===== src/rtl/vga_pkg.sv =====
// Shared constants for the VGA layer compositor: bus widths, transparent key
// and the sprite layer numbers used by the game.
package vga_pkg;

  localparam int unsigned VGA_ADDR_W      = 19;
  localparam int unsigned VGA_IDX_W       = 8;
  localparam int unsigned VGA_TRANSPARENT = 0;

  localparam int unsigned LAYER_BIRD     = 1;
  localparam int unsigned LAYER_PIPE     = 2;
  localparam int unsigned LAYER_NUMBER   = 3;
  localparam int unsigned LAYER_GAMEOVER = 4;
  localparam int unsigned LAYER_TITLE    = 5;

endpackage


===== src/rtl/vga_priority_mux.sv =====
// Combinational fixed-priority select: the highest-numbered enabled layer whose
// index is not the transparent key wins, otherwise the background shows through.
module vga_priority_mux
  import vga_pkg::*;
#(
  parameter int unsigned NUM_LAYERS  = 6,
  parameter int unsigned IDX_W       = VGA_IDX_W,
  parameter int unsigned TRANSPARENT = VGA_TRANSPARENT
) (
  input  logic [NUM_LAYERS-1:0]       en,
  input  logic [NUM_LAYERS*IDX_W-1:0] q,
  input  logic [IDX_W-1:0]            bg_q,
  output logic [IDX_W-1:0]            index
);

  localparam logic [IDX_W-1:0] TRANS_IDX = IDX_W'(TRANSPARENT);

  // Ascending scan so the last opaque match is the highest-priority layer.
  always_comb begin
    index = bg_q;
    for (int unsigned k = 0; k < NUM_LAYERS; k++) begin
      if (en[k] && (q[k*IDX_W +: IDX_W] != TRANS_IDX)) begin
        index = q[k*IDX_W +: IDX_W];
      end
    end
  end

endmodule


===== src/rtl/vga_layer_compositor.sv =====
// Multi-layer sprite compositor between the VGA address generator and the
// colour-board lookup, with frame-synchronous enables and collision detection.
module vga_layer_compositor
  import vga_pkg::*;
#(
  parameter int unsigned NUM_LAYERS  = 6,
  parameter int unsigned ADDR_W      = VGA_ADDR_W,
  parameter int unsigned IDX_W       = VGA_IDX_W,
  parameter int unsigned ROM_LAT     = 1,
  parameter int unsigned TRANSPARENT = VGA_TRANSPARENT,
  parameter int unsigned COLL_A      = LAYER_BIRD,
  parameter int unsigned COLL_B      = LAYER_PIPE
) (
  input  logic                         clock,
  input  logic                         reset,
  input  logic                         pix_valid,
  input  logic [ADDR_W-1:0]            oaddress,
  input  logic [NUM_LAYERS*ADDR_W-1:0] layer_addr,
  input  logic [NUM_LAYERS-1:0]        layer_en_next,
  input  logic                         frame_start,
  output logic [ADDR_W-1:0]            bg_rom_addr,
  output logic [NUM_LAYERS*ADDR_W-1:0] layer_rom_addr,
  input  logic [IDX_W-1:0]             bg_rom_q,
  input  logic [NUM_LAYERS*IDX_W-1:0]  layer_rom_q,
  output logic [IDX_W-1:0]             index,
  output logic                         index_valid,
  output logic [NUM_LAYERS-1:0]        layer_en,
  output logic                         collision,
  output logic                         collision_frame
);

  localparam logic [IDX_W-1:0] TRANS_IDX = IDX_W'(TRANSPARENT);

  // Delay line: each pixel carries the enables it was sampled with.
  logic [ROM_LAT:0]      dl_valid;
  logic [NUM_LAYERS-1:0] dl_en [ROM_LAT+1];

  logic                  out_valid;
  logic [NUM_LAYERS-1:0] out_en;
  logic [IDX_W-1:0]      mux_index;
  logic [IDX_W-1:0]      q_a;
  logic [IDX_W-1:0]      q_b;
  logic                  hit;

  assign out_valid = dl_valid[ROM_LAT];
  assign out_en    = dl_en[ROM_LAT];
  assign q_a       = layer_rom_q[COLL_A*IDX_W +: IDX_W];
  assign q_b       = layer_rom_q[COLL_B*IDX_W +: IDX_W];

  assign hit = out_valid && out_en[COLL_A] && out_en[COLL_B] &&
               (q_a != TRANS_IDX) && (q_b != TRANS_IDX);

  vga_priority_mux #(
    .NUM_LAYERS  (NUM_LAYERS),
    .IDX_W       (IDX_W),
    .TRANSPARENT (TRANSPARENT)
  ) u_priority_mux (
    .en    (out_en),
    .q     (layer_rom_q),
    .bg_q  (bg_rom_q),
    .index (mux_index)
  );

  always_ff @(posedge clock) begin
    if (reset) begin
      dl_valid <= '0;
      for (int unsigned i = 0; i <= ROM_LAT; i++) begin
        dl_en[i] <= '0;
      end
    end else begin
      dl_valid[0] <= pix_valid;
      dl_en[0]    <= layer_en;
      for (int unsigned i = 1; i <= ROM_LAT; i++) begin
        dl_valid[i] <= dl_valid[i-1];
        dl_en[i]    <= dl_en[i-1];
      end
    end
  end

  always_ff @(posedge clock) begin
    if (reset) begin
      bg_rom_addr    <= '0;
      layer_rom_addr <= '0;
    end else if (pix_valid) begin
      bg_rom_addr    <= oaddress;
      layer_rom_addr <= layer_addr;
    end
  end

  always_ff @(posedge clock) begin
    if (reset) begin
      index       <= '0;
      index_valid <= 1'b0;
    end else begin
      index_valid <= out_valid;
      if (out_valid) begin
        index <= mux_index;
      end
    end
  end

  // A hit landing on frame_start is credited to the frame that is ending.
  always_ff @(posedge clock) begin
    if (reset) begin
      layer_en        <= '0;
      collision       <= 1'b0;
      collision_frame <= 1'b0;
    end else if (frame_start) begin
      layer_en        <= layer_en_next;
      collision_frame <= collision | hit;
      collision       <= 1'b0;
    end else if (hit) begin
      collision <= 1'b1;
    end
  end

endmodule


===== config.mk =====
export PLATFORM = asap7
export DESIGN_NAME = vga_layer_compositor
export DESIGN_NICKNAME = d
export VERILOG_FILES = /design/src/rtl/vga_pkg.sv /design/src/rtl/vga_priority_mux.sv /design/src/rtl/vga_layer_compositor.sv
export SDC_FILE = /design/constraint.sdc
export NUM_CORES = 1
export LEC_CHECK = 0
export BUFFER_PORTS_ARGS = -buffer_cell BUFx2_ASAP7_75t_R
export CAP_MARGIN = 20
export CORE_MARGIN = 1.2
export CORE_UTILIZATION = 38
export CORNER = TC
export DETAILED_ROUTE_END_ITERATION = 6
export GPL_TIMING_DRIVEN = 0
export PLACE_DENSITY = 0.66
export SYNTH_ARGS = -nofsm -noshare
export SYNTH_HDL_FRONTEND = slang
export SYNTH_SLANG_ARGS = --single-unit

===== constraint.sdc =====
# times in ps, capacitances in fF
create_clock -name clock -period 320 [get_ports clock]
set_clock_uncertainty 20 [all_clocks]
set_input_delay 64 -clock clock [delete_from_list [all_inputs] [get_ports clock]]
set_output_delay 64 -clock clock [all_outputs]
set_load 0.5 [all_outputs]

# After elaboration in Yosys (flattened, before gate mapping)
# Memory sizes are Yosys's and may differ from the RTL's.
# Index checks and enable logic that the tools add are counted.
word_totals:
  register_bits: 152
  ramBits: 12
  out_inout_bits: 150
  memories: 1
op_classes:
  muxes: 11
  bitwise: 3
  reduce_logical: 17
memory_table:
  columns: ["memory", "words", "word_bits", "read_ports", "rd_clocked_by_memory_dff", "write_ports", "line", "rtl"]
  rows:
  - ["dl_en", 2, 6, 2, 0, 2, "vga_layer_compositor.sv:36", "logic [NUM_LAYERS-1:0] dl_en [ROM_LAT+1];"]
ops:
  columns: ["cell", "n"]
  rows:
  - ["$mux W8", 6]
  - ["$reduce_bool A8 Y1", 6]
  - ["$mux W6", 2]
  - ["$logic_and A1 B1 Y1", 10]
  - ["$mux W1", 3]
  - ["$or A1 B1 Y1", 3]
  - ["$reduce_or A2 Y1", 1]

# Logic depth before layout (Yosys ltp)
# Gate-level depths: netlist of run 1.
depth:
  ltp_word: 8
  ltp_mapped: 6
  mapped_depth_nobuf: 5

# By module
# Synthesis of run 1 repeated with hierarchy kept, for this count alone.
hier_totals:
  hier_cells: 912
  hier_area_um2: 108.694
by_module_without_submodules:
  columns: ["module", "instances", "cells_per_inst", "area_each_um2", "seq_area_each_um2"]
  rows:
  - ["vga_layer_compositor", 1, 825, 99.363, 47.822]
  - ["vga_priority_mux", 1, 87, 9.331, 0.000]

# Worst setup path after synthesis of run 1
# Ideal clock, no wire load.
synth_timing:
  kind: "input to register"
  from: "in layer_rom_q[37]"
  to: "reg index[0]"
  arrival_time_ps: 230.0
  t_required_ps: 294.3
  path_slack_ps: 64.3
  cell_stages: 5
  n_path_buf: 0
  cell_sequence: "OR4x1 OA21x2 OR3x1 OA211x2 AO21x2"
synth_via:
  elab_chain_len: 4
synth_lines:
  columns: ["item", "line", "rtl"]
  rows:
  - ["from (decl)", "vga_layer_compositor.sv:24", "input logic [NUM_LAYERS*IDX_W-1:0] layer_rom_q,"]
  - ["$reduce_bool A8 Y1", "vga_priority_mux.sv:22", "if (en[k] && (q[k*IDX_W +: IDX_W] != TRANS_IDX)) begin"]
  - ["$logic_and A1 B1 Y1", "vga_priority_mux.sv:22", null]
  - ["$mux W8 (2 in a row)", "vga_priority_mux.sv:22", null]
  - ["to (signal assigned)", "vga_layer_compositor.sv:97", "index <= mux_index;"]
  - ["to (decl)", "vga_layer_compositor.sv:25", "output logic [IDX_W-1:0] index,"]
# No other way between the ends.
# A chain may end at the register's enable or synchronous reset.

# Final worst setup path of run 1
layout_timing:
  from: "reg layer_en[2]"
  to: "out layer_en[2]"
layout_rtl:
  columns: ["item", "line", "rtl"]
  rows:
  - ["from (decl)", "vga_layer_compositor.sv:27", "output logic [NUM_LAYERS-1:0] layer_en,"]
  - ["from (signal assigned)", "vga_layer_compositor.sv:109", "layer_en <= layer_en_next;"]
# No word-level cell between the ends.

==> flow_metrics.py, run 1 <==
metrics = {
    "outcome": {
        "outcome": "finished clean",
    },
    "worst_setup_path": {
        "worstPathCellList": "INVx1 -> BUFx2",
        "critPathRequiredTime_ps": 236,
        "critPathMaxFanout": 2,
        "cp.buffers_inverters": 2,
        "critPathTopFamily": "flip-flops",
        "start_kind": "flop",
        "cp.arrival_ps": 180,
        "cpPeakStageDelay_ps": 58,
        "end_kind": "output pin",
        "slowest_stage": "DFFHQNx1",
        "crit_type": "flop to output pin",
    },
    "die": {
        "die-area_sq_um": 369,
        "die_y_um": 19.2,
        "initial_core_util_pct": 39.0,
        "die_w_um": 19.2,
        "ios": 349,
        "rows": 61,
        "core-area_sq_um": 276,
    },
    "logic_synthesis": {
        "synth_cell_types": 25,
        "syn-num-nets": 1133,
        "synth-seq-area-share_pct": 44.5,
        "syn_area_per_cell_sq_um": 0.115,
        "synth_seq_cells": 164,
        "synth_area_sq_um": 107,
        "netlist_instances": 934,
        "yosysWarnings": 1,
    },
    "cells_and_area": {
        "area_growth_pct": 33.9,
        "layout-drive-gt1-share_pct": 47.5,
        "n_fill_cell": 1537,
        "antenna-diode-count": 0,
        "final_cell_area_sq_um": 144,
        "layoutNonFillerInstCount": 1442,
        "fin_nets": 1506,
    },
    "route": {
        "vias": 8945,
        "drtAntennaViolNets": 0,
        "wire_per_inst_um": 2.01,
        "drcViolationCount": 0,
        "drt_wl_total_um": 2900,
        "drtIter0Drc": 219,
        "viasPerCell": 6.20,
        "detail_route.first_pass.iterations": 4,
    },
    "pwr": {
        "worst_ir_drop_vdd_v": 0.00333,
        "leakage_nw": 122,
        "power_density_mw_per_mm2": 10500,
    },
    "min_path": {
        "hold_path_class": "primary input to flop",
    },
    "place": {
        "dp_hpwl_um": 2320,
        "dp_cells": 1401,
        "io_buffers": 345,
        "place_area_sq_um": 136,
        "place_congestion": 0.567,
    },
    "timing": {
        "hold_viol": 0,
        "fmax_mhz": 3780,
        "setup_tns_ps": 0,
        "period_share_pct": 82.6,
        "slew_violations": 0,
        "maxSlewHeadroom_pct": 78.4,
        "tightest_slew_ps": 69.2,
        "min_period_ps": 264,
        "setup_viol": 0,
        "rsz0062_at_grt": "false",
    },
    "grt": {
        "grt_start_max_net_pins": 18,
        "grt_pass1_wl_um": 4310,
        "grt_usage_pct": 9.26,
        "grt_pass1_vias": 8537,
        "grt_overflow": 0,
    },
    "clock_tree": {
        "numCtsBuffers": 17,
        "cts-root-buf": "BUFx4",
        "cts_tree": "built",
        "cts_max_path_buffers": 2,
        "cts_resized": 0,
        "clkTransAtPathRegs_ps": 21,
        "clkSinkCount": 164,
        "insertion_delay_ps": 85,
        "cts_htree_levels": 4,
    },
    "flow_run": {
        "drv_cap": 0,
    },
}
[per-stage QoR]
| stage | setup WS (ps) | hold WS, ps | power, mW | util, % |
|---|---|---|---|---|
| 6_report | 55.7 | 4.51 | 1.51 | 52.2 |
| 5_1_grt | 45.6 | 1.15 | 1.54 | 52.2 |
| 4_1_cts | 52.2 | 0.372 | 1.51 | 52.1 |
| 3_5_place_dp | 34.9 | 28.9 | 0.927 | 49.4 |
| 3_3_place_gp | 36.9 | 28.6 | 0.927 | 49.4 |
| 2_1_floorplan | 64.3 | 28.3 | 0.820 | - |
[worst paths after layout]
kind,endpoint,cells past startpoint,slack [ps],start
min reg2reg,dl_en[0][10],1,25,dl_en[0][4]
min,layer_rom_addr[18],4,5,layer_addr[18]
max reg2reg,index[2],5,65,dl_en[0][6]
max,layer_en[2],2,56,layer_en[2]
[area by class of cell]
class / instances / area, sq um / area share (%)
Inverter: 304 / 13.3 / 9.26
Clock inverter: 12 / 2.71 / 1.88
Multi-Input combinational cell: 414 / 42.5 / 29.5
Buffer: 52 / 3.82 / 2.66
Tap cell: 122 / 3.56 / 2.47
Sequential cell: 164 / 47.8 / 33.2
Clock buffer: 20 / 4.36 / 3.03
Timing Repair Buffer: 354 / 25.8 / 17.9
[state kept, by name (all words and copies together) (netlist names), 2 cells and up]
| name | flops |
|---|---|
| bg_rom_addr | 19 |
| dl_en | 12 |
| dl_valid | 2 |
| index | 8 |
| layer_en | 6 |
| layer_rom_addr | 114 |
[layout by cell type (no fill, tap or decap)]
master,instances
AND2x2,14
AND3x1,2
AND5x1,6
AO21x1,12
AO21x2,4
AO221x1,8
AO221x2,2
AO32x1,8
BUFx10,16
BUFx2,404
BUFx24,2
BUFx3,2
BUFx4,1
BUFx4f,1
CKINVDCx5p33,1
CKINVDCx6p67,4
CKINVDCx8,1
DFFHQNx1,164
INVx1,302
INVx2,2
INVx3,1
INVx5,1
INVx6,3
INVx8,1
NAND2x1,141
NOR2x1,19
NOR3x1,1
OA211x2,148
OA21x2,12
OA22x2,2
OA31x2,1
OAI21x1,6
OR2x2,3
OR2x4,1
OR3x1,13
OR4x1,11
[where the power goes]
part	internal, mW	total [mW]	leakage, nW	switching, mW
registers	0.645	0.656	37.2	0.0117
logic	0.135	0.251	76.1	0.116
clock network	0.316	0.598	8.53	0.282
total	1.10	1.51	122	0.410
[routing by layer]
metal | vias to the layer above | wire (um) | track usage [%]
M5 | 0 | 251 | 5.04
M6 | 0 | 0 | 0
M4 | 202 | 452 | 6.29
M3 | 682 | 1130 | 15.6
M1 | 3649 | - | -
M7 | - | 0 | 0
M2 | 4412 | 1060 | 19.4
[worst min-delay path, stage by stage]
cell and delay [ps]:
BUFx2 15, INVx1 7, NAND2x1 6, OA211x2 34
[cells in the mapped netlist]
master	count	area, sq um
OR2x2	3	0.262
OA21x2	12	1.22
OR4x1	11	1.12
INVx2	2	0.117
OAI21x1	6	0.700
AND2x2	14	1.22
OA211x2	148	17.3
AO221x2	2	0.321
AO221x1	8	1.17
NOR3x1	1	0.160
AO21x2	4	0.408
AND5x1	6	0.700
OA31x2	1	0.219
NOR2x1	19	1.66
AO32x1	8	0.933
BUFx3	2	0.175
BUFx2	50	3.65
AO21x1	12	1.05
INVx1	302	13.2
AND3x1	2	0.175
OR2x4	1	0.117
OR3x1	13	1.14
NAND2x1	141	12.3
DFFHQNx1	164	47.8
OA22x2	2	0.292
[timing repair]
action / in CTS / in global routing
hold buffers: 7 / 2
setup buffers: 0 / 0
endpoints found under the hold margin: 8 / 2
[cells by family (layout without fill, tap and decap cells)]
kind of cell           after synthesis  count (layout)  synth area share [%]
and+or+nand+nor                    211             211                  17.6
DFF                                164             164                  44.5
AOI/OAI and AO/OA                  203             203                  21.9
buffers and inverters              356             742                  16.0
Note: power is estimated with default switching activity, not from simulation.
==> run 2: changes to the inputs <==
==> constraint.sdc (replaced) <==
# times in ps, capacitances in fF
create_clock -name clock -period 250 [get_ports clock]
set_clock_uncertainty 20 [all_clocks]
set_input_delay 50 -clock clock [delete_from_list [all_inputs] [get_ports clock]]
set_output_delay 50 -clock clock [all_outputs]
set_load 0.5 [all_outputs]
==> run 2 against run 1 <==
Via count increased by 11%. Register-to-register slack got worse by 58 ps. Core utilization increased by 4.7 points. Die area unchanged. Largest cell class unchanged.
==> flow_metrics.py, run 2 (synthesized netlist as in run 1, its figures left out) <==
metrics = {
    "timing": {
        "hold_slack_ps": 5.67,
        "setup_tns_ps": 0,
        "tightest_slew_ps": 65.8,
        "setup_viol": 0,
        "rsz0062_at_grt": "true",
        "fin_ws_ps": 4.02,
        "period_share_pct": 98.4,
        "min_period_ps": 246,
        "hold_viol": 0,
        "fmax_mhz": 4070,
        "maxSlewHeadroom_pct": 79.4,
        "slew_violations": 0,
    },
    "worst_setup_path": {
        "cp.arrival_ps": 176,
        "cp.buffers_inverters": 2,
        "worstReg2RegEnd": "index[2]",
        "start_kind": "flop",
        "ff2ff_setup_slack_ps": 7,
        "critPathRequiredTime_ps": 180,
        "r2r_start": "dl_en[0][6]",
        "crit_type": "flop to output pin",
        "cpPeakStageDelay_ps": 54,
        "critPathTopFamily": "flip-flops",
        "end_kind": "output pin",
        "reg2reg_depth": 5,
        "critPathMaxFanout": 2,
        "slowest_stage": "DFFHQNx1",
        "worstPathCellList": "INVx1 -> BUFx3",
    },
    "pwr": {
        "switching_power_mw": 0.540,
        "switching_share_pct": 27.3,
        "pwr-share-comb_pct": 18.9,
        "seqPwrFrac_pct": 42.5,
        "clockPowerShare_pct": 38.6,
        "power_density_mw_per_mm2": 12600,
        "p_int_mw": 1.44,
        "p_total_mw": 1.98,
        "leakage_nw": 135,
        "worst_ir_drop_vdd_v": 0.00450,
    },
    "place": {
        "post-place-ws_ps": -21.1,
        "dp_cells": 1401,
        "place_congestion": 0.567,
        "place_area_sq_um": 136,
        "dp_hpwl_um": 2320,
        "io_buffers": 345,
    },
    "cells_and_area": {
        "fin_util_pct": 56.8,
        "largest-register": "layer_rom_addr",
        "final_common_cell": "BUFx2",
        "multi_input_area_sq_um": 42.6,
        "antenna-diode-count": 0,
        "final_cell_mix": "BUFx2, INVx1, DFFHQNx1",
        "reg_top3": "layer_rom_addr: 114 flops, bg_rom_addr: 19 flops, dl_en: 12 flops",
        "final_cell_area_sq_um": 157,
        "layout-drive-gt1-share_pct": 53.5,
        "area_growth_pct": 45.9,
        "n_fill_cell": 1426,
        "ff_latch_area_sq_um": 47.8,
        "layoutNonFillerInstCount": 1611,
        "fin_nets": 1675,
        "largest_reg_flops": 114,
    },
    "clock_tree": {
        "insertion_delay_ps": 84,
        "cts-root-buf": "BUFx4",
        "clkSinkCount": 164,
        "numCtsBuffers": 17,
        "cts_tree": "built",
        "cts_max_path_buffers": 2,
        "clkTransAtPathRegs_ps": 19,
        "cts_htree_levels": 4,
    },
    "route": {
        "detail_route.first_pass.iterations": 4,
        "drtIter0Drc": 212,
        "wire_per_inst_um": 1.92,
        "viasPerCell": 6.18,
        "drt_wl_total_um": 3090,
        "drcViolationCount": 0,
        "vias": 9958,
        "drtAntennaViolNets": 0,
    },
    "grt": {
        "grt_usage_pct": 9.89,
        "grt_overflow": 0,
        "grt_pass1_vias": 9417,
        "grt_pass1_wl_um": 4670,
        "grt_start_max_net_pins": 18,
    },
    "min_path": {
        "min_from": "layer_rom_q[46]",
        "hold_depth": 4,
        "hold_path_end": "index[6]",
        "hold_path_class": "primary input to flop",
    },
    "die": {
        "initial_core_util_pct": 39.0,
        "core-area_sq_um": 276,
        "ios": 349,
        "die_y_um": 19.2,
        "die-area_sq_um": 369,
        "rows": 61,
        "die_w_um": 19.2,
    },
    "outcome": {
        "outcome": "finished clean",
    },
    "flow_run": {
        "drv_cap": 0,
    },
}
run 2: routing by layer:
| metal | GRT usage, % | wire (um) |
|---|---|---|
| M3 | 18.1 | 1310 |
| M4 | 4.89 | 422 |
| M2 | 21.5 | 1140 |
| M7 | 0 | 0 |
| M5 | 4.43 | 219 |
| M6 | 0 | 0 |
run 2: power by group through the flow:
stage	sequential, mW	combinational [mW]	clock [mW]
after floorplan	0.866	0.184	0
after global placement	0.867	0.319	0
after detailed placement	0.867	0.320	0
after CTS	0.841	0.369	0.772
after global routing	0.841	0.395	0.794
final	0.840	0.374	0.765
run 2: final cells by class:
class / instances / share of cell area [%]
timing repair buffer: 523 / 24.6
clock buffer: 20 / 2.78
multi-input combinational: 414 / 27.2
tap: 122 / 2.27
clock inverter: 12 / 1.73
inverter: 304 / 8.50
buffer: 52 / 2.44
sequential: 164 / 30.5
run 2: worst max-delay path by stage:
stage | startpoint | endpoint | slack [ps] | cells after the start
3_5_place_dp | layer_rom_q[21] | index[0] | -21 | 6
3_3_place_gp | layer_rom_q[21] | index[0] | -19 | 6
6_report | layer_en[1] | layer_en[1] | 4 | 2
5_1_grt | layer_en[4] | layer_en[4] | -5 | 2
4_1_cts | dl_en[0][8] | index[1] | 0.1 | 5
2_1_floorplan | layer_rom_q[37] | index[0] | 8 | 5
run 2: what timing repair did:
action	in CTS	in global routing
hold endpoints to repair	163	4
setup endpoints to repair	7	22
hold buffers	162	4
setup buffers	6	6
gates resized for setup	1	19
run 2: worst register-to-register path: cells and delay by family (launching register included):
kind                   cells  stage delay [ps]
and+or+nand+nor            1               29
DFF                        1               73
buffers and inverters      1               29
AOI/OAI and AO/OA          3               84
==> run 3: changes to the inputs <==
--- a/config.mk
+++ b/config.mk
@@ -12,6 +12,7 @@
 export CORNER = TC
 export DETAILED_ROUTE_END_ITERATION = 6
 export GPL_TIMING_DRIVEN = 0
+export MAX_ROUTING_LAYER = M5
 export PLACE_DENSITY = 0.66
 export SYNTH_ARGS = -nofsm -noshare
 export SYNTH_HDL_FRONTEND = slang
==> run 3 against run 2 <==
Non-clock buffer count grew 1. Maximum frequency grew 0.12%. Clock-buffer cell count is the same. Sequential share of layout area is essentially flat. Final cell count is essentially flat. Global-route usage grew 3.0 points. Sequential power is essentially flat. Critical path type unchanged. Largest power group unchanged. Highest routed layer unchanged.
==> flow_metrics.py, run 3 (synthesized netlist as in run 1, its figures left out) <==
metrics = {
    "cells_and_area": {
        "largest-register": "layer_rom_addr",
        "fin_nets": 1676,
        "largest_reg_flops": 114,
        "final_cell_area_sq_um": 157,
        "fin_util_pct": 56.9,
        "final_cell_mix": "BUFx2, INVx1, DFFHQNx1",
        "area_growth_pct": 46.0,
        "antenna-diode-count": 0,
        "reg_top3": "layer_rom_addr: 114 flops, bg_rom_addr: 19 flops, dl_en: 12 flops",
        "layout-drive-gt1-share_pct": 53.6,
        "final_common_cell": "BUFx2",
    },
    "grt": {
        "grt_start_max_net_pins": 18,
        "grt.busiest_layer": "M2",
        "m2_usage_pct": 21.7,
        "grt_pass1_vias": 9352,
        "grt_overflow": 0,
        "grtUsagem4_pct": 4.84,
        "grtUsagem3_pct": 18.4,
        "grt_pass1_wl_um": 4690,
        "grt_usage_pct": 12.9,
    },
    "timing": {
        "fmax_mhz": 4070,
        "hold_slack_ps": 5.80,
        "setup_tns_ps": 0,
        "hold_viol": 0,
        "period_share_pct": 98.3,
        "fin_ws_ps": 4.31,
        "setup_viol": 0,
        "min_period_ps": 246,
        "slew_violations": 0,
        "rsz0062_at_grt": "true",
        "maxSlewHeadroom_pct": 79.1,
        "tightest_slew_ps": 66.8,
    },
    "outcome": {
        "outcome": "finished clean",
    },
    "die": {
        "die-area_sq_um": 369,
        "initial_core_util_pct": 39.0,
        "ios": 349,
        "die_w_um": 19.2,
        "rows": 61,
        "core-area_sq_um": 276,
        "die_y_um": 19.2,
    },
    "worst_setup_path": {
        "critPathRequiredTime_ps": 180,
        "critPathMaxFanout": 2,
        "slowest_stage": "DFFHQNx1",
        "cp.arrival_ps": 176,
        "cpPeakStageDelay_ps": 54,
        "start_kind": "flop",
        "crit_type": "flop to output pin",
        "worstPathCellList": "INVx1 -> BUFx3",
        "end_kind": "output pin",
    },
    "clock_tree": {
        "numCtsBuffers": 17,
        "clkTransAtPathRegs_ps": 18,
        "insertion_delay_ps": 84,
        "clkSinkCount": 164,
        "cts_htree_levels": 4,
        "cts_max_path_buffers": 2,
        "cts-root-buf": "BUFx4",
        "cts_tree": "built",
    },
    "pwr": {
        "power_density_mw_per_mm2": 12600,
        "leakage_nw": 136,
        "worst_ir_drop_vdd_v": 0.00450,
    },
    "route": {
        "detail_route.first_pass.iterations": 4,
        "wire_per_inst_um": 1.92,
        "drcViolationCount": 0,
        "viasPerCell": 6.12,
        "drtIter0Drc": 217,
        "drtAntennaViolNets": 0,
        "drt_wl_total_um": 3090,
        "vias": 9860,
    },
    "place": {
        "io_buffers": 345,
        "place_area_sq_um": 136,
        "place_congestion": 0.619,
        "dp_hpwl_um": 2320,
        "post-place-ws_ps": -21.1,
    },
    "flow_run": {
        "drv_cap": 0,
    },
    "min_path": {
        "hold_path_class": "primary input to flop",
    },
}
==> run 3: timing repair <==
item                       in CTS  in global routing
setup endpoints to repair       7                 24
hold endpoints to repair      163                  4
setup buffers                   6                  7
resized for setup               1                 21
hold buffers                  162                  4
==> run 3: critical path, delay by kind of cell (launching register included) <==
kind     cells  cell delay [ps]
flops        1               54
buf+inv      2               36
==> run 3: final timing paths <==
path,to,slack (ps),from,depth (start not counted)
max reg2reg,index[2],5,dl_en[0][6],5
min,index[6],6,layer_rom_q[46],4
min reg2reg,dl_en[0][10],25,dl_en[0][4],1
max,layer_en[4],4,layer_en[4],2
==> run 3: final cells by class <==
class                      count  area [sq um]
clock buffer                  20          4.36
timing repair buffer         524          38.7
multi-input combinational    414          42.6
sequential                   164          47.8
fill                        1422           119
inverter                     304          13.3
buffer                        52          3.82
tap                          122          3.56
clock inverter                12          2.71
==> run 3: through the flow <==
step	power (mW)	std cells
after floorplan	1.05	934
after global placement	1.19	1401
after detailed placement	1.19	1401
after CTS	1.98	1601
after global routing	2.03	1612
final	1.98	1612
==> run 3: per-layer routing <==
| metal | vias to the layer above | wire length [um] |
|---|---|---|
| M7 | - | 0 |
| M6 | 0 | 0 |
| M5 | 0 | 204 |
| M4 | 192 | 393 |
| M3 | 749 | 1320 |
| M2 | 4930 | 1170 |
| M1 | 3989 | - |
==> run 3: power by group <==
| group | switching [mW] | leakage, nW | internal, mW |
|---|---|---|---|
| Combinational | 0.164 | 89.8 | 0.210 |
| Sequential | 0.0147 | 37.2 | 0.826 |
| Clock | 0.361 | 8.53 | 0.404 |
| Total | 0.540 | 136 | 1.44 |
